This design was run with modified .lib files in place of the original ASAP7 PDK's. Gate delays, capacitances and power were changed (see the excerpt below), so these are not the results of the original ASAP7. The PDK's .lef, .gds and wire RC files are unchanged.

File: config.mk
export PLATFORM = asap7
export DESIGN_NAME = posicionador_embarcacao
export DESIGN_NICKNAME = d
export VERILOG_FILES = /design/src/rtl/posicionador_embarcacao.sv
export SDC_FILE = /design/constraint.sdc
export NUM_CORES = 1
export LEC_CHECK = 0
export BC_NLDM_LIB_FILES = /design/modified/asap7sc7p5t_AO_RVT_FF_nldm_211120.lib /design/modified/asap7sc7p5t_INVBUF_RVT_FF_nldm_220122.lib /design/modified/asap7sc7p5t_OA_RVT_FF_nldm_211120.lib /design/modified/asap7sc7p5t_SIMPLE_RVT_FF_nldm_211120.lib /design/modified/asap7sc7p5t_SEQ_RVT_FF_nldm_220123.lib
export BUFFER_PORTS_ARGS = -buffer_cell BUFx4_ASAP7_75t_R
export CORE_MARGIN = 1
export CORE_UTILIZATION = 55
export CORNER = BC
export CTS_CLUSTER_SIZE = 16
export DETAILED_ROUTE_END_ITERATION = 8
export GPL_TIMING_DRIVEN = 0
export PLACE_DENSITY = 0.86
export SKIP_CTS_REPAIR_TIMING = 1
export SLEW_MARGIN = 25
export SYNTH_ARGS = -nofsm -noshare
export SYNTH_HDL_FRONTEND = slang
export SYNTH_SLANG_ARGS = --single-unit
export TNS_END_PERCENT = 10
File: constraint.sdc
# times in ps, capacitances in fF
create_clock -name clock -period 300 [get_ports clock]
set_input_delay 60 -clock clock [delete_from_list [all_inputs] [get_ports clock]]
set_output_delay 60 -clock clock [all_outputs]
set_load 5 [all_outputs]
File: src/rtl/posicionador_embarcacao.sv
// Ship-placement controller: turns debounced-free raw buttons into a bounded anchor/orientation
// and packs the occupied cells. Optional hold-to-repeat moves are enabled by `define AUTO_REPEAT_EN.
module posicionador_embarcacao #(
    parameter int TAMANHO       = 3,
    parameter int X_INICIAL     = 5,
    parameter int Y_INICIAL     = 5,
    parameter int REPEAT_CYCLES = 12500000
) (
    input  logic        clock,
    input  logic        reset,
    input  logic        leftArrow,
    input  logic        rightArrow,
    input  logic        upArrow,
    input  logic        downArrow,
    input  logic        rotacionar,
    input  logic        confirmar,
    input  logic        inicio,
    output logic [39:0] posicoesEmbarcacao,
    output logic        orientacao,
    output logic        ocupado,
    output logic        posicaoValida
);

    typedef enum logic [1:0] {OCIOSO, POSICIONANDO, CONFIRMADO} estadoT;

    localparam logic [4:0] SPAN = 5'(TAMANHO - 1);

    if (TAMANHO < 1 || TAMANHO > 5 || REPEAT_CYCLES < 1) begin : gParamInvalido
        $error("posicionador_embarcacao: illegal TAMANHO or REPEAT_CYCLES");
    end

    function automatic logic isOneHot(input logic [3:0] v);
        return (v != 4'd0) && ((v & (v - 4'd1)) == 4'd0);
    endfunction

    // bit order: 0 left, 1 right, 2 up, 3 down, 4 rotate, 5 confirm
    logic [5:0] botoes_s;
    logic [5:0] sync1_r, sync2_r, nivel_r, borda_r;
    estadoT     estado_r;
    logic [3:0] ancoraX_r, ancoraY_r;
    logic       orientacao_r, ocupado_r, posicaoValida_r;
    logic [4:0] candX_s, candY_s, spanX_s, spanY_s;
    logic       moveOk_s, rotOk_s, umaDirecao_s, eventoDir_s;

    assign botoes_s = {confirmar, rotacionar, downArrow, upArrow, rightArrow, leftArrow};

    // Two-flop synchronizer, then a registered rising-edge pulse aligned with nivel_r
    always_ff @(posedge clock or posedge reset) begin
        if (reset) begin
            sync1_r <= 6'd0;
            sync2_r <= 6'd0;
            nivel_r <= 6'd0;
            borda_r <= 6'd0;
        end else begin
            sync1_r <= botoes_s;
            sync2_r <= sync1_r;
            nivel_r <= sync2_r;
            borda_r <= sync2_r & ~nivel_r;
        end
    end

    assign umaDirecao_s = isOneHot(nivel_r[3:0]);

`ifdef AUTO_REPEAT_EN
    localparam int CW = (REPEAT_CYCLES > 1) ? $clog2(REPEAT_CYCLES) : 1;
    logic [CW-1:0] contador_r;
    logic          repeticao_s;

    assign repeticao_s = (estado_r == POSICIONANDO) && umaDirecao_s && (borda_r[3:0] == 4'd0) &&
                         (contador_r == CW'(REPEAT_CYCLES - 1));

    // Hold timer: any new direction edge, release, multi-press or leaving the state restarts it
    always_ff @(posedge clock or posedge reset) begin
        if (reset) begin
            contador_r <= '0;
        end else if ((estado_r != POSICIONANDO) || !umaDirecao_s || (borda_r[3:0] != 4'd0)) begin
            contador_r <= '0;
        end else if (contador_r == CW'(REPEAT_CYCLES - 1)) begin
            contador_r <= '0;
        end else begin
            contador_r <= contador_r + CW'(1);
        end
    end

    assign eventoDir_s = umaDirecao_s && ((borda_r[3:0] != 4'd0) || repeticao_s);
`else
    assign eventoDir_s = umaDirecao_s && (borda_r[3:0] != 4'd0);
`endif

    // Candidate anchor on 5-bit intermediates; 0-1 wraps to 31 and fails the <=9 test
    always_comb begin
        candX_s = {1'b0, ancoraX_r};
        candY_s = {1'b0, ancoraY_r};
        case (nivel_r[3:0])
            4'b0001: candX_s = {1'b0, ancoraX_r} - 5'd1;
            4'b0010: candX_s = {1'b0, ancoraX_r} + 5'd1;
            4'b0100: candY_s = {1'b0, ancoraY_r} + 5'd1;
            4'b1000: candY_s = {1'b0, ancoraY_r} - 5'd1;
            default: ;
        endcase
        if (orientacao_r) begin
            spanX_s = 5'd0;
            spanY_s = SPAN;
            rotOk_s = ({1'b0, ancoraX_r} + SPAN) <= 5'd9;
        end else begin
            spanX_s = SPAN;
            spanY_s = 5'd0;
            rotOk_s = ({1'b0, ancoraY_r} + SPAN) <= 5'd9;
        end
        moveOk_s = (candX_s <= 5'd9) && (candY_s <= 5'd9) &&
                   ((candX_s + spanX_s) <= 5'd9) && ((candY_s + spanY_s) <= 5'd9);
    end

    // Placement FSM with anchor, orientation and status outputs
    always_ff @(posedge clock or posedge reset) begin
        if (reset) begin
            estado_r        <= OCIOSO;
            ancoraX_r       <= 4'(X_INICIAL);
            ancoraY_r       <= 4'(Y_INICIAL);
            orientacao_r    <= 1'b0;
            ocupado_r       <= 1'b0;
            posicaoValida_r <= 1'b0;
        end else begin
            case (estado_r)
                OCIOSO: begin
                    posicaoValida_r <= 1'b0;
                    if (inicio) begin
                        ancoraX_r    <= 4'(X_INICIAL);
                        ancoraY_r    <= 4'(Y_INICIAL);
                        orientacao_r <= 1'b0;
                        ocupado_r    <= 1'b1;
                        estado_r     <= POSICIONANDO;
                    end
                end
                POSICIONANDO: begin
                    if (borda_r[5]) begin
                        ocupado_r       <= 1'b0;
                        posicaoValida_r <= 1'b1;
                        estado_r        <= CONFIRMADO;
                    end else if (borda_r[4]) begin
                        if (rotOk_s) begin
                            orientacao_r <= ~orientacao_r;
                        end
                    end else if (eventoDir_s && moveOk_s) begin
                        ancoraX_r <= candX_s[3:0];
                        ancoraY_r <= candY_s[3:0];
                    end
                end
                CONFIRMADO: begin
                    posicaoValida_r <= 1'b0;
                    estado_r        <= OCIOSO;
                end
                default: begin
                    ocupado_r       <= 1'b0;
                    posicaoValida_r <= 1'b0;
                    estado_r        <= OCIOSO;
                end
            endcase
        end
    end

    // Cell packing straight from the registered anchor; unused cells read FF
    always_comb begin
        posicoesEmbarcacao = {40{1'b1}};
        for (int i = 0; i < 5; i++) begin
            if (i < TAMANHO) begin
                if (orientacao_r) begin
                    posicoesEmbarcacao[8*i +: 8] = {ancoraY_r + 4'(i), ancoraX_r};
                end else begin
                    posicoesEmbarcacao[8*i +: 8] = {ancoraY_r, ancoraX_r + 4'(i)};
                end
            end else begin
                posicoesEmbarcacao[8*i +: 8] = 8'hFF;
            end
        end
    end

    assign orientacao    = orientacao_r;
    assign ocupado       = ocupado_r;
    assign posicaoValida = posicaoValida_r;

endmodule
File: asap7_excerpts/config.mk
# From asap7/config.mk (excerpt)
# A value set with ?= is a default, which the design's own settings replace.
export DONT_USE_CELLS          = *x1p*_ASAP7* *xp*_ASAP7*
export DONT_USE_CELLS          += SDF* ICG*
export MIN_ROUTING_LAYER       ?= M2
export MIN_CLK_ROUTING_LAYER   ?= M4
export MAX_ROUTING_LAYER       ?= M7
File: asap7_excerpts/tech.lef
# From asap7/lef/asap7_tech_1x_201209.lef (excerpt)
LAYER M1
  TYPE ROUTING ;
  DIRECTION VERTICAL ;
  PITCH 0.036 ;
  WIDTH 0.018 ;
END M1
LAYER M2
  TYPE ROUTING ;
  DIRECTION HORIZONTAL ;
  WIDTH 0.018 ;
  PITCH 0.045 0.036 ;
END M2
LAYER M3
  TYPE ROUTING ;
  DIRECTION VERTICAL ;
  PITCH 0.036 ;
  WIDTH 0.018 ;
END M3
LAYER M4
  TYPE ROUTING ;
  DIRECTION HORIZONTAL ;
  PITCH 0.048 ;
  WIDTH 0.024 ;
END M4
LAYER M5
  TYPE ROUTING ;
  DIRECTION VERTICAL ;
  PITCH 0.048 ;
  WIDTH 0.024 ;
END M5
LAYER M6
  TYPE ROUTING ;
  DIRECTION HORIZONTAL ;
  PITCH 0.064 ;
  WIDTH 0.032 ;
END M6
LAYER M7
  TYPE ROUTING ;
  DIRECTION VERTICAL ;
  PITCH 0.064 ;
  WIDTH 0.032 ;
  TYPE ROUTING ;
  DIRECTION VERTICAL ;
END M7
# From asap7/lef/asap7sc7p5t_28_R_1x_220121a.lef (excerpt)
SITE asap7sc7p5t
  CLASS CORE ;
  SIZE 0.054 BY 0.270 ;
END asap7sc7p5t
File: asap7_excerpts/setRC.tcl
# From asap7/setRC.tcl (excerpt)
# kohm/um and fF/um, for estimates until the routed wires are extracted.
set_layer_rc -layer M2 -resistance 4.62311E-02 -capacitance 1.84542E-01
set_layer_rc -layer M3 -resistance 3.63251E-02 -capacitance 1.53955E-01
set_layer_rc -layer M4 -resistance 2.03083E-02 -capacitance 1.89434E-01
set_layer_rc -layer M5 -resistance 1.93005E-02 -capacitance 1.71593E-01
set_layer_rc -layer M6 -resistance 1.18619E-02 -capacitance 1.76146E-01
set_layer_rc -layer M7 -resistance 1.25311E-02 -capacitance 1.47030E-01
set_wire_rc -signal -resistance 3.23151E-02 -capacitance 1.73323E-01
set_wire_rc -clock -resistance 5.13971E-02 -capacitance 1.44549E-01
File: asap7_excerpts/modified/cells.lib
/* modified .lib: these are not the original PDK's values */
/* An excerpt, not the whole library; the values are the modified ones that the flow read. It holds,
   for a selection of cell families, the type with the most total area after synthesis of the first
   run. It also covers part of the worst setup path after layout of the first run. Some of that
   path's arcs have their delay table, with only the index points near the path's slews and loads.
   Where several tables fit an arc's edges, the slowest sets its delay; tables that set no delay on
   this path are left out. The other tables are samples, cut to their first index points. Units and
   nominal conditions, the same in each file, are given once. Everything else is left out. */
/* /design/modified/asap7sc7p5t_AO_RVT_FF_nldm_211120.lib (modified) */
library (asap7sc7p5t_AO_RVT_FF_nldm_211120) {
  delay_model : table_lookup;
  capacitive_load_unit (1,ff);
  leakage_power_unit : "1pW";
  time_unit : "1ps";
  voltage_unit : "1V";
  input_threshold_pct_fall : 50;
  input_threshold_pct_rise : 50;
  nom_voltage : 0.77;
  output_threshold_pct_fall : 50;
  output_threshold_pct_rise : 50;
  slew_lower_threshold_pct_fall : 10;
  slew_lower_threshold_pct_rise : 10;
  slew_upper_threshold_pct_fall : 90;
  slew_upper_threshold_pct_rise : 90;
  lu_table_template (delay_template_7x7_x1) {
    variable_1 : input_net_transition;
    variable_2 : total_output_net_capacitance;
  }
  cell (AO21x1_ASAP7_75t_R) {
    area : 0.08748;
    leakage_power () {
      value : 83.6554;
    }
    pin (Y) {
      direction : output;
      function : "(A1 * A2) + (B)";
    }
    pin (A1) {
      direction : input;
      capacitance : 0.607608;
      rise_capacitance : 0.607608;
      fall_capacitance : 0.599365;
    }
    pin (A2) {
      direction : input;
      capacitance : 0.62149;
      rise_capacitance : 0.62149;
      fall_capacitance : 0.621321;
    }
    pin (B) {
      direction : input;
      capacitance : 0.621774;
      rise_capacitance : 0.614282;
      fall_capacitance : 0.621774;
    }
  }
  cell (AOI211x1_ASAP7_75t_R) {
    area : 0.17496;
    pin (Y) {
      direction : output;
      function : "(!A1 * !B * !C) + (!A2 * !B * !C)";
      timing () {
        related_pin : "A2";
        timing_sense : negative_unate;
        timing_type : combinational;
        cell_fall (delay_template_7x7_x1) {
          index_1 ("5, 10");
          index_2 ("0.72, 1.44");
          values ( \
            "13.9018, 17.5476", \
            "15.4866, 19.2407" \
          );
        }
      }
    }
    pin (A1) {
      direction : input;
      capacitance : 0.897455;
      rise_capacitance : 0.888958;
      fall_capacitance : 0.897455;
    }
    pin (A2) {
      direction : input;
      capacitance : 0.97706;
      rise_capacitance : 0.961563;
      fall_capacitance : 0.97706;
    }
    pin (B) {
      direction : input;
      capacitance : 0.955572;
      rise_capacitance : 0.939587;
      fall_capacitance : 0.955572;
    }
    pin (C) {
      direction : input;
      capacitance : 1.03849;
      rise_capacitance : 1.03849;
      fall_capacitance : 1.03687;
    }
  }
}
/* /design/modified/asap7sc7p5t_INVBUF_RVT_FF_nldm_220122.lib (modified) */
library (asap7sc7p5t_INVBUF_RVT_FF_nldm_211120) {
  lu_table_template (delay_template_7x7_x1) {
    variable_1 : input_net_transition;
    variable_2 : total_output_net_capacitance;
  }
  power_lut_template (power_template_7x7_x1) {
    variable_1 : input_transition_time;
    variable_2 : total_output_net_capacitance;
  }
  cell (BUFx2_ASAP7_75t_R) {
    area : 0.0729;
    leakage_power () {
      value : 136.556;
    }
    pin (Y) {
      direction : output;
      function : "A";
      internal_power () {
        related_pin : "A";
        rise_power (power_template_7x7_x1) {
          index_1 ("5, 10, 20");
          index_2 ("1.44, 2.88");
          values ( \
            "0.423577, 0.442907", \
            "0.410898, 0.42773", \
            "0.400134, 0.411893" \
          );
        }
      }
    }
    pin (A) {
      direction : input;
      capacitance : 0.496256;
      rise_capacitance : 0.496256;
      fall_capacitance : 0.495967;
    }
  }
  cell (BUFx3_ASAP7_75t_R) {
    area : 0.08748;
    pin (Y) {
      direction : output;
      function : "A";
      timing () {
        related_pin : "A";
        timing_sense : positive_unate;
        timing_type : combinational;
        cell_rise (delay_template_7x7_x1) {
          index_1 ("10, 20");
          index_2 ("5.76, 11.52");
          values ( \
            "14.6615, 19.0663", \
            "16.9274, 21.2966" \
          );
        }
      }
    }
    pin (A) {
      direction : input;
      capacitance : 0.596421;
      rise_capacitance : 0.596295;
      fall_capacitance : 0.596421;
    }
  }
  cell (INVx1_ASAP7_75t_R) {
    area : 0.04374;
    leakage_power () {
      value : 33.5947;
    }
    pin (Y) {
      direction : output;
      function : "!A";
      timing () {
        related_pin : "A";
        timing_sense : negative_unate;
        timing_type : combinational;
        cell_rise (delay_template_7x7_x1) {
          index_1 ("5, 10");
          index_2 ("0.72, 1.44");
          values ( \
            "3.29476, 4.54755", \
            "4.23236, 5.61434" \
          );
        }
      }
    }
    pin (A) {
      direction : input;
      capacitance : 0.690553;
      rise_capacitance : 0.690515;
      fall_capacitance : 0.690553;
    }
  }
}
/* /design/modified/asap7sc7p5t_OA_RVT_FF_nldm_211120.lib (modified) */
library (asap7sc7p5t_OA_RVT_FF_nldm_211120) {
  lu_table_template (delay_template_7x7_x1) {
    variable_1 : input_net_transition;
    variable_2 : total_output_net_capacitance;
  }
  cell (OA21x2_ASAP7_75t_R) {
    area : 0.10206;
    leakage_power () {
      value : 211.923;
    }
    pin (Y) {
      direction : output;
      function : "(A1 * B) + (A2 * B)";
    }
    pin (A1) {
      direction : input;
      capacitance : 0.500869;
      rise_capacitance : 0.494197;
      fall_capacitance : 0.500869;
    }
    pin (A2) {
      direction : input;
      capacitance : 0.525277;
      rise_capacitance : 0.525277;
      fall_capacitance : 0.525221;
    }
    pin (B) {
      direction : input;
      capacitance : 0.51542;
      rise_capacitance : 0.51542;
      fall_capacitance : 0.509694;
    }
  }
  cell (OAI21x1_ASAP7_75t_R) {
    area : 0.11664;
    pin (Y) {
      direction : output;
      function : "(!A1 * !A2) + (!B)";
      timing () {
        related_pin : "B";
        timing_sense : negative_unate;
        timing_type : combinational;
        when : "(!A1 * A2)";
        cell_rise (delay_template_7x7_x1) {
          index_1 ("5, 10");
          index_2 ("0.72, 1.44");
          values ( \
            "2.93494, 3.6037", \
            "3.75073, 4.60037" \
          );
        }
      }
    }
    pin (A1) {
      direction : input;
      capacitance : 1.00376;
      rise_capacitance : 1.00376;
      fall_capacitance : 0.992185;
    }
    pin (A2) {
      direction : input;
      capacitance : 0.873925;
      rise_capacitance : 0.872864;
      fall_capacitance : 0.873925;
    }
    pin (B) {
      direction : input;
      capacitance : 1.1169;
      rise_capacitance : 1.1164;
      fall_capacitance : 1.1169;
    }
  }
}
/* /design/modified/asap7sc7p5t_SIMPLE_RVT_FF_nldm_211120.lib (modified) */
library (asap7sc7p5t_SIMPLE_RVT_FF_nldm_250407) {
  lu_table_template (delay_template_7x7) {
    variable_1 : input_net_transition;
    variable_2 : total_output_net_capacitance;
  }
  power_lut_template (power_template_7x7) {
    variable_1 : input_transition_time;
    variable_2 : total_output_net_capacitance;
  }
  cell (AND2x2_ASAP7_75t_R) {
    area : 0.08748;
    cell_leakage_power : 119.72;
    leakage_power () {
      value : 119.72;
    }
    pin (Y) {
      direction : output;
      function : "(A * B)";
      timing () {
        related_pin : "B";
        timing_sense : positive_unate;
        timing_type : combinational;
        cell_rise (delay_template_7x7) {
          index_1 ("5, 10, 20");
          index_2 ("1.44, 2.88, 5.76, 11.52");
          values ( \
            "11.6421, 13.6512, 17.1057, 23.4442", \
            "12.8059, 14.8063, 18.2715, 24.6114", \
            "14.9392, 16.9386, 20.4202, 26.7512" \
          );
        }
      }
    }
    pin (A) {
      direction : input;
      capacitance : 0.51463;
      rise_capacitance : 0.51463;
      fall_capacitance : 0.504355;
    }
    pin (B) {
      direction : input;
      capacitance : 0.52508;
      rise_capacitance : 0.524286;
      fall_capacitance : 0.52508;
    }
  }
  cell (FAx1_ASAP7_75t_R) {
    area : 0.20412;
    cell_leakage_power : 191.968;
    leakage_power () {
      value : 191.968;
    }
    pin (CON) {
      direction : output;
      function : "(!A * !B) + (!A * !CI) + (!B * !CI)";
    }
    pin (SN) {
      direction : output;
      function : "(A * B * !CI) + (A * !B * CI) + (!A * B * CI) + (!A * !B * !CI)";
      timing () {
        related_pin : "CON";
        timing_sense : negative_unate;
        timing_type : combinational_rise;
        when : "(!A * !B * CI)";
        cell_rise (delay_template_7x7) {
          index_1 ("40, 80");
          index_2 ("0.72, 1.44, 2.88");
          values ( \
            "19.8153, 25.054, 33.5688", \
            "25.9807, 32.8859, 44.3312" \
          );
        }
      }
    }
    pin (A) {
      direction : input;
      capacitance : 1.67549;
      rise_capacitance : 1.67549;
      fall_capacitance : 1.67395;
    }
    pin (B) {
      direction : input;
      capacitance : 1.83842;
      rise_capacitance : 1.83574;
      fall_capacitance : 1.83842;
    }
    pin (CI) {
      direction : input;
      capacitance : 1.35406;
      rise_capacitance : 1.35221;
      fall_capacitance : 1.35406;
    }
  }
  cell (NAND2x1_ASAP7_75t_R) {
    area : 0.08748;
    cell_leakage_power : 142.394;
    leakage_power () {
      value : 142.394;
    }
    pin (Y) {
      direction : output;
      function : "(!A) + (!B)";
      timing () {
        related_pin : "A";
        timing_sense : negative_unate;
        timing_type : combinational;
        cell_rise (delay_template_7x7) {
          index_1 ("5, 10, 20");
          index_2 ("0.72, 1.44, 2.88");
          values ( \
            "6.5917, 8.29362, 11.6019", \
            "7.98488, 9.69697, 13.0278", \
            "10.4502, 12.4873, 15.9494" \
          );
        }
      }
    }
    pin (A) {
      direction : input;
      capacitance : 1.01424;
      rise_capacitance : 1.01424;
      fall_capacitance : 0.982591;
    }
    pin (B) {
      direction : input;
      capacitance : 1.01572;
      rise_capacitance : 1.0142;
      fall_capacitance : 1.01572;
    }
  }
  cell (NOR2x1_ASAP7_75t_R) {
    area : 0.08748;
    cell_leakage_power : 62.3871;
    leakage_power () {
      value : 62.3871;
    }
    pin (Y) {
      direction : output;
      function : "(!A * !B)";
      timing () {
        related_pin : "A";
        timing_sense : negative_unate;
        timing_type : combinational;
        cell_rise (delay_template_7x7) {
          index_1 ("5, 10, 20");
          index_2 ("0.72, 1.44, 2.88");
          values ( \
            "7.48223, 9.5654, 13.6398", \
            "8.8262, 10.9759, 15.0707", \
            "10.5577, 13.1207, 17.6706" \
          );
        }
      }
    }
    pin (A) {
      direction : input;
      capacitance : 0.969602;
      rise_capacitance : 0.936948;
      fall_capacitance : 0.969602;
    }
    pin (B) {
      direction : input;
      capacitance : 0.982729;
      rise_capacitance : 0.982729;
      fall_capacitance : 0.980985;
    }
  }
  cell (OR3x1_ASAP7_75t_R) {
    area : 0.08748;
    cell_leakage_power : 83.7277;
    leakage_power () {
      value : 83.7277;
    }
    pin (Y) {
      direction : output;
      function : "(A) + (B) + (C)";
    }
    pin (A) {
      direction : input;
      capacitance : 0.53603;
      rise_capacitance : 0.53603;
      fall_capacitance : 0.535023;
    }
    pin (B) {
      direction : input;
      capacitance : 0.502813;
      rise_capacitance : 0.493197;
      fall_capacitance : 0.502813;
    }
    pin (C) {
      direction : input;
      capacitance : 0.52994;
      rise_capacitance : 0.519194;
      fall_capacitance : 0.52994;
    }
  }
  cell (OR4x1_ASAP7_75t_R) {
    area : 0.10206;
    pin (Y) {
      direction : output;
      function : "(A) + (B) + (C) + (D)";
      timing () {
        related_pin : "D";
        timing_sense : positive_unate;
        timing_type : combinational;
        cell_fall (delay_template_7x7) {
          index_1 ("5, 10, 20");
          index_2 ("0.72, 1.44");
          values ( \
            "18.3437, 20.4157", \
            "18.9161, 20.9866", \
            "20.0006, 22.0767" \
          );
        }
      }
    }
    pin (A) {
      direction : input;
      capacitance : 0.538683;
      rise_capacitance : 0.538683;
      fall_capacitance : 0.537412;
    }
    pin (B) {
      direction : input;
      capacitance : 0.503189;
      rise_capacitance : 0.493758;
      fall_capacitance : 0.503189;
    }
    pin (C) {
      direction : input;
      capacitance : 0.502114;
      rise_capacitance : 0.491726;
      fall_capacitance : 0.502114;
    }
    pin (D) {
      direction : input;
      capacitance : 0.516963;
      rise_capacitance : 0.505669;
      fall_capacitance : 0.516963;
    }
  }
  cell (TIEHIx1_ASAP7_75t_R) {
    area : 0.04374;
    cell_leakage_power : 1.85077;
    leakage_power () {
      value : 1.85077;
    }
    pin (H) {
      direction : output;
      function : "1";
    }
  }
  cell (XNOR2x2_ASAP7_75t_R) {
    area : 0.16038;
    cell_leakage_power : 331.885;
    leakage_power () {
      value : 331.885;
    }
    pin (Y) {
      direction : output;
      function : "(A * B) + (!A * !B)";
      timing () {
        related_pin : "A";
        timing_sense : non_unate;
        timing_type : combinational;
        cell_rise (delay_template_7x7) {
          index_1 ("5, 10");
          index_2 ("1.44, 2.88");
          values ( \
            "25.7118, 28.5233", \
            "27.1445, 29.9627" \
          );
        }
      }
      internal_power () {
        related_pin : "B";
        rise_power (power_template_7x7) {
          index_1 ("5, 10");
          index_2 ("1.44, 2.88, 5.76");
          values ( \
            "1.3197, 1.34052, 1.3582", \
            "1.30709, 1.32667, 1.34543" \
          );
        }
      }
    }
    pin (A) {
      direction : input;
      capacitance : 0.876614;
      rise_capacitance : 0.871422;
      fall_capacitance : 0.876614;
    }
    pin (B) {
      direction : input;
      capacitance : 0.821615;
      rise_capacitance : 0.821615;
      fall_capacitance : 0.743756;
    }
  }
}
/* /design/modified/asap7sc7p5t_SEQ_RVT_FF_nldm_220123.lib (modified) */
library (asap7sc7p5t_SEQ_RVT_FF_nldm_220123) {
  lu_table_template (delay_template_7x7) {
    variable_1 : input_net_transition;
    variable_2 : total_output_net_capacitance;
  }
  power_lut_template (passive_power_template_7x1) {
    variable_1 : input_transition_time;
  }
  cell (DFFASRHQNx1_ASAP7_75t_R) {
    area : 0.37908;
    leakage_power () {
      value : 331.768;
    }
    pin (QN) {
      direction : output;
      function : "IQN";
      timing () {
        related_pin : "CLK";
        timing_sense : non_unate;
        timing_type : rising_edge;
        cell_rise (delay_template_7x7) {
          index_1 ("10, 20");
          index_2 ("0.72, 1.44, 2.88");
          values ( \
            "35.3823, 38.6409, 44.0067", \
            "37.8735, 41.1325, 46.4978" \
          );
        }
      }
    }
    pin (CLK) {
      direction : input;
      capacitance : 0.407553;
      rise_capacitance : 0.407553;
      fall_capacitance : 0.407396;
      internal_power () {
        when : "(!D * !RESETN * !SETN * !QN)";
        rise_power (passive_power_template_7x1) {
          index_1 ("5, 10");
          values ( \
            "0.351225, 0.346143" \
          );
        }
      }
    }
    pin (D) {
      direction : input;
      capacitance : 0.504977;
      rise_capacitance : 0.504977;
      fall_capacitance : 0.502614;
    }
    pin (RESETN) {
      direction : input;
      capacitance : 0.650356;
      rise_capacitance : 0.650356;
      fall_capacitance : 0.648245;
    }
    pin (SETN) {
      direction : input;
      capacitance : 0.943213;
      rise_capacitance : 0.941309;
      fall_capacitance : 0.943213;
    }
    ff (IQN,IQNN) {
      clear : "!SETN";
      clocked_on : "CLK";
      next_state : "!D";
      preset : "!RESETN";
    }
  }
}
Results with the modified .lib:
# --- Word-level counts from Yosys, hierarchy flattened ---
# Cells that the tools add are included.
totals:
  reg_bits: 37
  in_bits: 9
  wordCells: 91
classes:
  n_addsub: 13
  order_cmp: 6
  n_eq_ne: 13
  n_mux: 29
  bitwise: 5
  reduce_logical: 15
ops:
  columns: ["cell", "n"]
  rows:
  - ["5-bit by 4-bit less-or-equal comparator with 1-bit output (second input constant)", 6]
  - ["4-bit two-way mux", 7]
  - ["5-bit one-hot mux with 2 select lines", 2]
  - ["8-bit two-way mux", 2]
  - ["4-bit one-hot mux with 2 select lines", 2]
  - ["2-bit inequality test (second input constant)", 7]
  - ["4-bit by 1-bit adder with 5-bit output (second input constant)", 2]
  - ["4-bit by 2-bit adder with 5-bit output (second input constant)", 2]
  - ["5-bit adder", 2]
  - ["5-bit AND reduction", 2]
  - ["4-bit by 1-bit subtractor with 5-bit output (second input constant)", 2]
  - ["1-bit two-way mux", 9]
  - ["4-bit by 1-bit adder with 4-bit output (second input constant)", 2]
  - ["4-bit by 2-bit adder with 4-bit output (second input constant)", 2]
  - ["2-bit two-way mux", 4]
  - ["4-bit nonzero test", 2]
  - ["6-bit bitwise AND", 1]
  - ["1-bit logical AND", 6]
  - ["6-bit inverter", 1]
  - ["4-bit bitwise AND", 1]
  - ["4-bit by 1-bit == test with 1-bit output (second input constant)", 1]
  - ["4-bit by 2-bit == test with 1-bit output (second input constant)", 1]
  - ["4-bit by 3-bit == test with 1-bit output (second input constant)", 1]
  - ["4-bit == test (second input constant)", 1]
  - ["other kinds (12)", 13]

# --- Longest topological paths before layout ---
# Gate-level depths: netlist of the first run.
depth:
  word_depth: 11
  ltp_mapped: 14
  depth_no_buf: 11

# --- Worst setup path before layout of the first run ---
# OpenSTA, ideal clock, no wires.
synth_timing:
  kind: "register to register"
  start: "register nivel_r[2]"
  end: "register ancoraX_r[1]"
  arrival_ps: 255.6
  slack_ps: 30.9
  path_stages_with_launch: 15
  synth_period_minus_slack_ps: 269.1
  cell_sequence: "DFFASRHQNx1 > BUFx6f > AND2x2 > AND3x1 > INVx1 > FAx1 > AND4x1 > AO21x1 > XNOR2x2 > OA21x2 > OR4x1 > BUFx6f > BUFx12f > OR4x1 > OAI21x1"
synth_via:
  elab_chain_cells: 9
synth_lines:
  columns: ["element", "line", "text"]
  rows:
  - ["start, declared", "38", "logic [5:0] sync1_r, sync2_r, nivel_r, borda_r;"]
  - ["start signal, assigned", "57", "nivel_r <= sync2_r;"]
  - ["4-bit by 2-bit == test with 1-bit output, or another cell as far along", "94", "case (nivel_r[3:0])"]
  - ["5-bit one-hot mux with 2 select lines", "94", null]
  - ["5-bit adder / 5-bit by 4-bit less-or-equal comparator with 1-bit output (equally long branches)", "111, 110", null]
  - ["5-bit by 4-bit less-or-equal comparator with 1-bit output / 1-bit logical AND (equally long branches)", "111, 110", null]
  - ["1-bit logical AND", "110", "moveOk_s = (candX_s <= 5'd9) && (candY_s <= 5'd9) &&"]
  - ["1-bit logical AND", "111", "((candX_s + spanX_s) <= 5'd9) && ((candY_s + spanY_s) <= 5'd9);"]
  - ["1-bit logical AND", "144", "end else if (eventoDir_s && moveOk_s) begin"]
  - ["2-bit inequality test (no source line)", null, null]
  - ["5-bit AND reduction (no source line)", null, null]
  - ["end signal, assigned", "118", "ancoraX_r <= 4'(X_INICIAL);"]
  - ["end signal, assigned", "128", "ancoraX_r <= 4'(X_INICIAL);"]
  - ["end signal, assigned", "145", "ancoraX_r <= candX_s[3:0];"]
  - ["end, declared", "40", "logic [3:0] ancoraX_r, ancoraY_r;"]
# Parallel ways exist; a longest one is shown, timed or not. The select of a mux whose other input is x is not followed.
# A chain may end at the register's enable or synchronous reset.

# --- Worst setup path in the final report of the first run ---
layout_timing:
  start: "register nivel_r[1]"
  end: "register ancoraX_r[1]"
# Same word-level chain as after synthesis.

# --- Cells and area after synthesis of the first run, for the excerpt's cell types ---
synth_cells_by_type:
  columns: ["lib_cell", "n", "area_um2"]
  rows:
  - ["DFFASRHQNx1", 37, 14.026]
  - ["BUFx2", 24, 1.750]
  - ["XNOR2x2", 10, 1.604]
  - ["INVx1", 35, 1.531]
  - ["AND2x2", 17, 1.487]
  - ["NAND2x1", 14, 1.225]
  - ["AO21x1", 12, 1.050]
  - ["OR3x1", 10, 0.875]
  - ["OA21x2", 7, 0.714]
  - ["NOR2x1", 6, 0.525]
  - ["OAI21x1", 4, 0.467]
  - ["FAx1", 2, 0.408]
  - ["OR4x1", 4, 0.408]
  - ["BUFx3", 4, 0.350]
  - ["AOI211x1", 1, 0.175]
  - ["TIEHIx1", 1, 0.044]
  - ["types not in the excerpt (17)", 40, 5.074]
  - ["all cells", 228, 31.712]

# --- Worst setup path after layout of the first run, arc by arc ---
# Loads are pin plus wire capacitance. Wire resistance can move a delay away from a plain table lookup.
layout_launch:
  kind: "register to register"
  launch_clk_at_ps: 29.9
layout_path_arcs:
  columns: ["lib_cell", "pins", "edges", "wire_delay_in_ps", "input_transition_ps", "load_cap_fF", "arc_delay_ps", "t_out_ps"]
  rows:
  - ["DFFASRHQNx1", "CLK -> QN", "rise -> rise", 0.0, 18.6, 0.64, 37.2, 67.1]
  - ["BUFx3", "A -> Y", "rise -> rise", 0.0, 11.5, 6.17, 15.1, 82.3]
  - ["AND2x2", "B -> Y", "rise -> rise", 0.4, 13.3, 4.95, 17.8, 100.5]
  - ["AND3x1", "C -> Y", "rise -> rise", 0.3, 15.4, 2.20, 18.6, 119.4]
  - ["FAx1", "CI -> CON", "rise -> fall", 0.3, 14.4, 3.25, 28.9, 148.6]
  - ["FAx1", "CON -> SN", "fall -> rise", 0.0, 47.9, 1.77, 28.6, 177.2]
  - ["AND3x1", "A -> Y", "rise -> rise", 0.2, 51.4, 0.73, 19.7, 197.1]
  - ["AO21x1", "B -> Y", "rise -> rise", 0.1, 7.9, 0.57, 12.9, 210.1]
  - ["AND2x2", "B -> Y", "rise -> rise", 0.0, 8.6, 1.01, 11.9, 222.0]
  - ["AOI211x1", "A2 -> Y", "rise -> fall", 0.1, 5.9, 0.78, 14.5, 236.5]
  - ["OR4x1", "A -> Y", "fall -> fall", 0.1, 20.7, 1.20, 19.8, 256.4]
  - ["BUFx6f", "A -> Y", "fall -> fall", 0.1, 9.0, 7.48, 12.6, 269.1]
  - ["BUFx12f", "A -> Y", "fall -> fall", 0.7, 8.8, 9.81, 11.8, 281.6]
  - ["OR4x1", "D -> Y", "fall -> fall", 0.9, 8.1, 1.30, 20.3, 302.8]
  - ["OAI21x1", "B -> Y", "fall -> rise", 0.2, 9.8, 0.57, 3.5, 306.5]
layout_path_end:
  arrival_ps: 306.6
  required_time_ps: 318.3
  slack_ps: 11.8

Results with the modified .lib:
==> qor.csv, run 1 <==
metric;value;unit
outcome;finished, final reports clean;
place_ws;15.6;ps
synth-compound-area-share;12.2;%
syn_area;31.7;um^2
numCtsBuffers;5;
worst_slack;11.8;ps
area_delta_synth_final;25.2;%
leakage;0.0371;uW
placed_area;39.1;um^2
tns;0;ps
grtUsagem3;16.3;%
syn_inst;228;
fin_crit_sh;96.1;%
slew_violations;0;
power_frac_comb;72.0;%
placed_cells;369;
hold_viol;0;
clk_latency;30;ps
skew;2.19;ps
first_iter_violations;37;
core_area;55.1;um^2
drive_above_1_share;37.8;%
synth-adder-area-share;1.29;%
grt_max_degree;38;
cpPeakStageDelay;57;ps
die_h;9.59;um
gp_congestion;0.534;
synth_comb_area_leader;simple AND/OR/NAND/NOR gates;
critPathMaxFanout;10;
antenna_cells;0;
drtPass1Iterations;4;
busiest_layer;M3;
fmax;3470;MHz
cp_slowest_cell;FAx1;
endpoint_kind;register;
p_sw;408;uW
grtUsageTotal;7.57;%
reg2reg_depth;13;
rsz0062_at_grt;no;
synth_ff_type;DFFASRHQNx1;
die_x;9.59;um
post-route-min-period;288;ps
seq_power_share;18.6;%
cts_buffer_depth;2;
viasPerCell;5.55;
tightest_slew;126;ps
yosys.area_share.simple;20.8;%
grt_pass1_vias;1974;
via_count;2094;
wirelength;523;um
detailed_place_hpwl;426;um
yosys.area.top_type;DFFASRHQNx1;
port_buffers;35;
cts.clk_slew.worst_paths;19;ps
grt_pass1_wl;877;um
post-route-cell-area;39.7;um^2
path_cells;BUFx3, AND2x2, AND3x1, FAx1, AND3x1, AO21x1, AND2x2, AOI211x1, OR4x1, BUFx6f, BUFx12f, OR4x1, OAI21x1;
criticalPathCategory;reg2reg;
avgSynthCellArea;0.139;um^2
seq_area_frac_synth;44.2;%
holdCritPathClass;reg2reg;
pwr-share-clk;9.4;%
p_per_area;30000;nW/um^2
ctsRootBufferMaster;BUFx2;
yosysMostFrequentCell;DFFASRHQNx1;
critical_path_arrival;307;ps
synth_xor_area_share;7.68;%
cts_tree;done;
cts.htree.levels;2;
rrSetupSlack;12;ps
m2_usage;14.8;%
synthDistinctLibCells;33;
ys_top_cells_by_count;DFFASRHQNx1 (37), INVx1 (35), BUFx2 (24), AND2x2 (17), NAND2x1 (14);
netlist.area_leader.share;44.2;%
die_area;92.0;um^2
async_reset_ff_share;100;%
finalSetupViolCount;0;
wl_per_cell;1.39;um
gr-total-overflow;0;
drv_cap;0;
fin_nets;333;
yosys_warnings;1;
switching_share;34.2;%
vdd_ir_drop_max;5700;uV
pin_count;52;
ys_ff_latch;37;
route.detailed.drc;0;
fp-row-count;27;
worstPathRequired;318;ps
hold_depth;1;
p_int;785;uW
maxSlewHeadroom;60.7;%
clock_sinks;37;
ant_nets;0;
start_util;57.5;%
instances_no_fill;377;
ys_top_cells_by_area;DFFASRHQNx1 (44%), BUFx2 (5.5%), XNOR2x2 (5.1%);
crit_path_start_kind;register;
whs;25.7;ps
m4_usage;3.19;%
state kept, by name, indices dropped and copies added (netlist names):
signal         cells
ancoraX_r          4
orientacao         1
sync1_r            6
nivel_r            6
sync2_r            6
borda_r            6
ancoraY_r          4
posicaoValida      1
ocupado            1
estado_r           2
layout by cell type (no fill, tap or decap), drive strengths merged, types with 2 or more instances in the layout:
master     instances
BUF               73
TIEHI             53
DFFASRHQN         37
INV               37
AND2              17
NAND2             15
AO21              14
XNOR2             11
OR3               10
AND3               9
OA21               7
NOR2               6
OR5                4
OAI21              4
OA211              4
OR4                4
XOR2               4
AND4               3
AOI21              3
FA                 2
worst paths after layout:
check | startpoint | to
hold / removal | sync2_r[2] | nivel_r[2]
min in group asynchronous | reset | sync1_r[5]
setup / recovery | nivel_r[1] | ancoraX_r[1]
max in group asynchronous | reset | ancoraY_r[2]
setup reg to reg | nivel_r[1] | ancoraX_r[1]
hold reg to reg | sync2_r[2] | nivel_r[2]
power by group through the flow:
stage	Clock, uW	Combinational, uW	Sequential [uW]
after CTS	114	861	223
after global routing	118	883	224
final	111	859	222
after detailed placement	0	860	227
after global placement	0	854	227
after floorplan	0	594	225
routing by layer:
metal,wire length [um],up-vias
M4,54,23
M2,170,1131
M1,-,834
M6,0,0
M3,275,106
M7,0,-
M5,21,0
cells by family (layout without fill, tap and decap cells):
family                   Yosys count  in the layout
flip-flops                        37             37
adder cells (fa/ha/maj)            2              2
buffers and inverters             67            110
XOR/XNOR                          15             15
AND/OR/NAND/NOR                   71             71
AO/OA/AOI/OAI                     35             35
other                              1             53
through the flow:
stage / power [uW] / util (%)
finish: 1190 / 72.1
global route: 1220 / 72.1
CTS: 1200 / 72.1
detailed placement: 1090 / 71.0
global placement: 1080 / 71.0
floorplan: 819 / -
layout make-up:
type	count	area (um^2)
fillers	321	15.4
flip-flops and latches	37	14.0
multi-input cells	123	13.3
repair buffers	35	3.57
plain buffers	32	2.80
tie cells	53	2.32
well taps	54	1.57
inverters	35	1.53
clock buffers	6	0.437
clock inverters	2	0.146
worst max-delay path: cells and delay by family (launching register included):
family / cells / cell delay, ps
compound gates: 3 / 31
fa+ha+maj: 1 / 57
buf+inv: 3 / 40
flops: 1 / 37
simple gates: 6 / 108
(Power assumes the default switching activity.)
==> run 2, diff against run 1 <==
--- a/config.mk
+++ b/config.mk
@@ -7,6 +7,7 @@
 export LEC_CHECK = 0
 export BC_NLDM_LIB_FILES = /design/modified/asap7sc7p5t_AO_RVT_FF_nldm_211120.lib /design/modified/asap7sc7p5t_INVBUF_RVT_FF_nldm_220122.lib /design/modified/asap7sc7p5t_OA_RVT_FF_nldm_211120.lib /design/modified/asap7sc7p5t_SIMPLE_RVT_FF_nldm_211120.lib /design/modified/asap7sc7p5t_SEQ_RVT_FF_nldm_220123.lib
 export BUFFER_PORTS_ARGS = -buffer_cell BUFx4_ASAP7_75t_R
+export CORE_ASPECT_RATIO = 1.5
 export CORE_MARGIN = 1
 export CORE_UTILIZATION = 55
 export CORNER = BC
@@ -15,7 +16,7 @@
 export GPL_TIMING_DRIVEN = 0
 export PLACE_DENSITY = 0.86
 export SKIP_CTS_REPAIR_TIMING = 1
-export SLEW_MARGIN = 25
+export SLEW_MARGIN = 5
 export SYNTH_ARGS = -nofsm -noshare
 export SYNTH_HDL_FRONTEND = slang
 export SYNTH_SLANG_ARGS = --single-unit
Results with the modified .lib:
==> qor.csv, run 2 (synthesized netlist as in run 1, its figures left out) <==
metric;value;unit
outcome;finished, final reports clean;
fin_crit_sh;96.1;%
cts_tree;done;
numCtsBuffers;5;
fp-row-count;34;
fmax;3470;MHz
cts_buffer_depth;2;
holdCritPathClass;reg2reg;
pin_count;52;
instances_no_fill;391;
pwr-share-clk;9.3;%
leakage;0.0371;uW
drtPass1Iterations;2;
drive_above_1_share;37.8;%
gp_congestion;0.514;
skew;2.83;ps
cts.clk_slew.worst_paths;22;ps
slew_violations;0;
viasPerCell;5.42;
ctsRootBufferMaster;BUFx2;
port_buffers;35;
critPathMaxFanout;10;
die_area;92.6;um^2
grtUsageTotal;7.40;%
start_util;56.1;%
die_h;11.3;um
layout_common_cells;TIEHIx1 (53), DFFASRHQNx1 (37), INVx1 (35), BUFx4 (35), BUFx2 (29);
critical_path_arrival;307;ps
clk_latency;31;ps
p_per_area;29600;nW/um^2
switching_share;34.4;%
rsz0062_at_grt;no;
fin_nets;333;
seq_power_share;18.8;%
ant_nets;0;
area_delta_synth_final;26.5;%
via_count;2118;
maxSlewHeadroom;60.4;%
placed_area;39.5;um^2
antenna_cells;0;
first_iter_violations;37;
tightest_slew;127;ps
hold_viol;0;
tns;0;ps
p_sw;409;uW
vdd_ir_drop_max;5110;uV
cts.htree.levels;2;
route.detailed.drc;0;
finalSetupViolCount;0;
criticalPathCategory;reg2reg;
power_frac_comb;71.9;%
p_int;780;uW
multiInputGateArea;13.3;um^2
worstPathRequired;319;ps
detailed_place_hpwl;439;um
post-route-cell-area;40.1;um^2
placed_cells;383;
final_common_cell;TIEHIx1;
crit_path_start_kind;register;
seq_area;14.0;um^2
grt_pass1_wl;866;um
wirelength;537;um
die_x;8.20;um
endpoint_kind;register;
wl_per_cell;1.37;um
drv_cap;0;
gr-total-overflow;0;
fillers;288;
core_area;56.5;um^2
grt_pass1_vias;2053;
post-route-min-period;288;ps
grt_max_degree;38;
clock_sinks;37;
[run 2: per-layer routing]
metal	up-vias	wire length, um	GRT usage (%)
M1	835	-	-
M2	1131	158	12.3
M3	117	298	17.4
M4	35	58	3.83
M5	0	21	2.48
M6	0	0	0
M7	-	0	0
[run 2: through the flow]
stage	hold WS (ps)	total power (uW)	setup slack, ps	util (%)
final	23.3	1190	11.8	71.0
after global placement	26.6	1080	19.8	70.0
after floorplan	26.3	819	30.9	-
after detailed placement	26.8	1090	14.3	70.0
after global routing	24.5	1220	0.0217	71.0
after CTS	23.4	1190	11.1	71.0
[run 2: worst max-delay path, cell delays in order, from the launching register on]
cell	delay, ps
DFFASRHQNx1	37
BUFx2	18
AND2x2	19
AND3x1	14
FAx1	34
INVx1	7
OR3x1	15
AO21x1	18
XNOR2x2	28
AOI211x1	16
OR4x1	20
BUFx6f	13
BUFx12f	12
OR4x1	20
OAI21x1	4
[run 2: final timing paths]
path / from / endpoint / slack [ps] / cells after the start
setup / recovery: nivel_r[0] / ancoraY_r[1] / 12 / 14
hold / removal: sync1_r[4] / sync2_r[4] / 23 / 1
setup reg to reg: nivel_r[0] / ancoraY_r[1] / 12 / 14
hold reg to reg: sync1_r[4] / sync2_r[4] / 23 / 1
max in group asynchronous: reset / ancoraY_r[2] / 191 / 2
min in group asynchronous: reset / ancoraX_r[1] / 56 / 2
[run 2: cell type report]
| cell class | instances | share of cell area, % |
|---|---|---|
| clock buffers | 5 | 0.908 |
| plain buffers | 32 | 6.98 |
| well taps | 68 | 4.94 |
| tie cells | 53 | 5.78 |
| multi-input cells | 123 | 33.2 |
| clock inverters | 3 | 0.545 |
| inverters | 35 | 3.82 |
| flip-flops and latches | 37 | 35.0 |
| repair buffers | 35 | 8.90 |
[run 2: power groups by stage]
stage	logic [uW]	registers, uW	clock network [uW]
final	855	223	111
after global routing	878	225	117
after CTS	859	223	112
after detailed placement	858	228	0
after global placement	854	227	0
after floorplan	594	225	0
==> run 3, diff against run 2 <==
==> constraint.sdc (replaced) <==
# times in ps, capacitances in fF
create_clock -name clock -period 290 [get_ports clock]
set_input_delay 58 -clock clock [delete_from_list [all_inputs] [get_ports clock]]
set_output_delay 58 -clock clock [all_outputs]
set_load 5 [all_outputs]
Results with the modified .lib:
==> qor.csv, run 3 (synthesized netlist as in run 1, its figures left out) <==
metric;value;unit
worst_slack;7.41;ps
die_h;11.3;um
slew_violations;0;
clk_latency;31;ps
multiInputGateArea;13.4;um^2
drive_above_1_share;38.5;%
final_util;71.5;%
seq_area;14.0;um^2
fillers;288;
grt_pass1_vias;2053;
worstPathRequired;309;ps
layout_common_cells;TIEHIx1 (53), DFFASRHQNx1 (37), INVx1 (35), BUFx4 (35), BUFx2 (28);
fmax;3540;MHz
wl_per_cell;1.37;um
vdd_ir_drop_max;5290;uV
cts_buffer_depth;2;
post-route-min-period;283;ps
antenna_cells;0;
final_common_cell;TIEHIx1;
viasPerCell;5.40;
whs;23.3;ps
fin_crit_sh;97.4;%
start_util;56.1;%
grt_pass1_wl;866;um
route.detailed.drc;0;
finalSetupViolCount;0;
holdCritPathClass;reg2reg;
area_delta_synth_final;27.4;%
cts.htree.levels;2;
clock_sinks;37;
leakage;0.0376;uW
pin_count;52;
routed-wl-m3;301;um
core_area;56.5;um^2
grt_max_degree;38;
cts_tree;done;
outcome;finished, final reports clean;
ctsRootBufferMaster;BUFx2;
detailed_place_hpwl;439;um
drv_cap;0;
critical_path_arrival;301;ps
port_buffers;35;
cts.clk_slew.worst_paths;22;ps
m4_length;56;um
drtPass1Iterations;2;
drt-m2-wl;159;um
via_count;2121;
critPathMaxFanout;10;
placed_cells;383;
gr-total-overflow;0;
hold_viol;0;
fin_nets;335;
first_iter_violations;29;
endpoint_kind;register;
fp-row-count;34;
crit_path_start_kind;register;
ant_nets;0;
place_ws;4.25;ps
tns;0;ps
criticalPathCategory;reg2reg;
die_area;92.6;um^2
p_per_area;30800;nW/um^2
instances_no_fill;393;
skew;2.90;ps
wirelength;540;um
grtUsageTotal;7.40;%
numCtsBuffers;5;
gp_congestion;0.514;
die_x;8.20;um
tightest_slew;127;ps
maxSlewHeadroom;60.4;%
rsz0062_at_grt;no;
run 3: critical path, stage by stage (launching register included):
cell and delay, ps:
DFFASRHQNx1 40, BUFx6f 13, AND2x2 16, AND3x2 20, INVx1 6, FAx1 26, AND4x1 21, AO21x1 15
XNOR2x2 31, OA21x2 11, OR4x1 20, BUFx6f 13, BUFx12f 12, OR4x1 20, OAI21x1 4
run 3: layout make-up:
cell class,instances,area share (%)
Tie cell,53,5.74
Clock buffer,5,0.903
Timing Repair Buffer,37,9.28
Buffer,32,6.97
Tap cell,68,4.91
Multi-Input combinational cell,123,33.1
Sequential cell,37,34.7
Clock inverter,3,0.542
Inverter,35,3.79
run 3: final timing paths:
kind | from | end | slack [ps] | depth (start not counted)
worst max register to register | nivel_r[3] | ancoraY_r[1] | 7 | 14
worst min-delay path | sync1_r[4] | sync2_r[4] | 23 | 1
worst min register to register | sync1_r[4] | sync2_r[4] | 23 | 1
min in group asynchronous | reset | ancoraX_r[1] | 54 | 2
worst max-delay path | nivel_r[3] | ancoraY_r[1] | 7 | 14
max in group asynchronous | reset | ancoraY_r[2] | 184 | 2
run 3: power breakdown:
group | leakage, uW | internal [uW] | switching (uW) | total, uW
clock | 0.000493 | 53.8 | 61.2 | 115
combinational | 0.0296 | 553 | 344 | 897
sequential | 0.00749 | 211 | 19.5 | 231
run 3: per-layer routing:
layer / global-route usage [%] / vias up / share of wire [%]
M6: 0 / 0 / 0
M2: 12.3 / 1133 / 29
M1: - / 839 / -
M5: 2.48 / 0 / 4.1
M7: 0 / - / 0
M4: 3.83 / 35 / 10
M3: 17.4 / 114 / 56
run 3: stage by stage:
stage / power, uW / cell area [um^2]
floorplan: 847 / 34.0
global placement: 1120 / 39.5
detailed placement: 1120 / 39.5
CTS: 1240 / 40.1
global route: 1270 / 40.4
finish: 1240 / 40.4
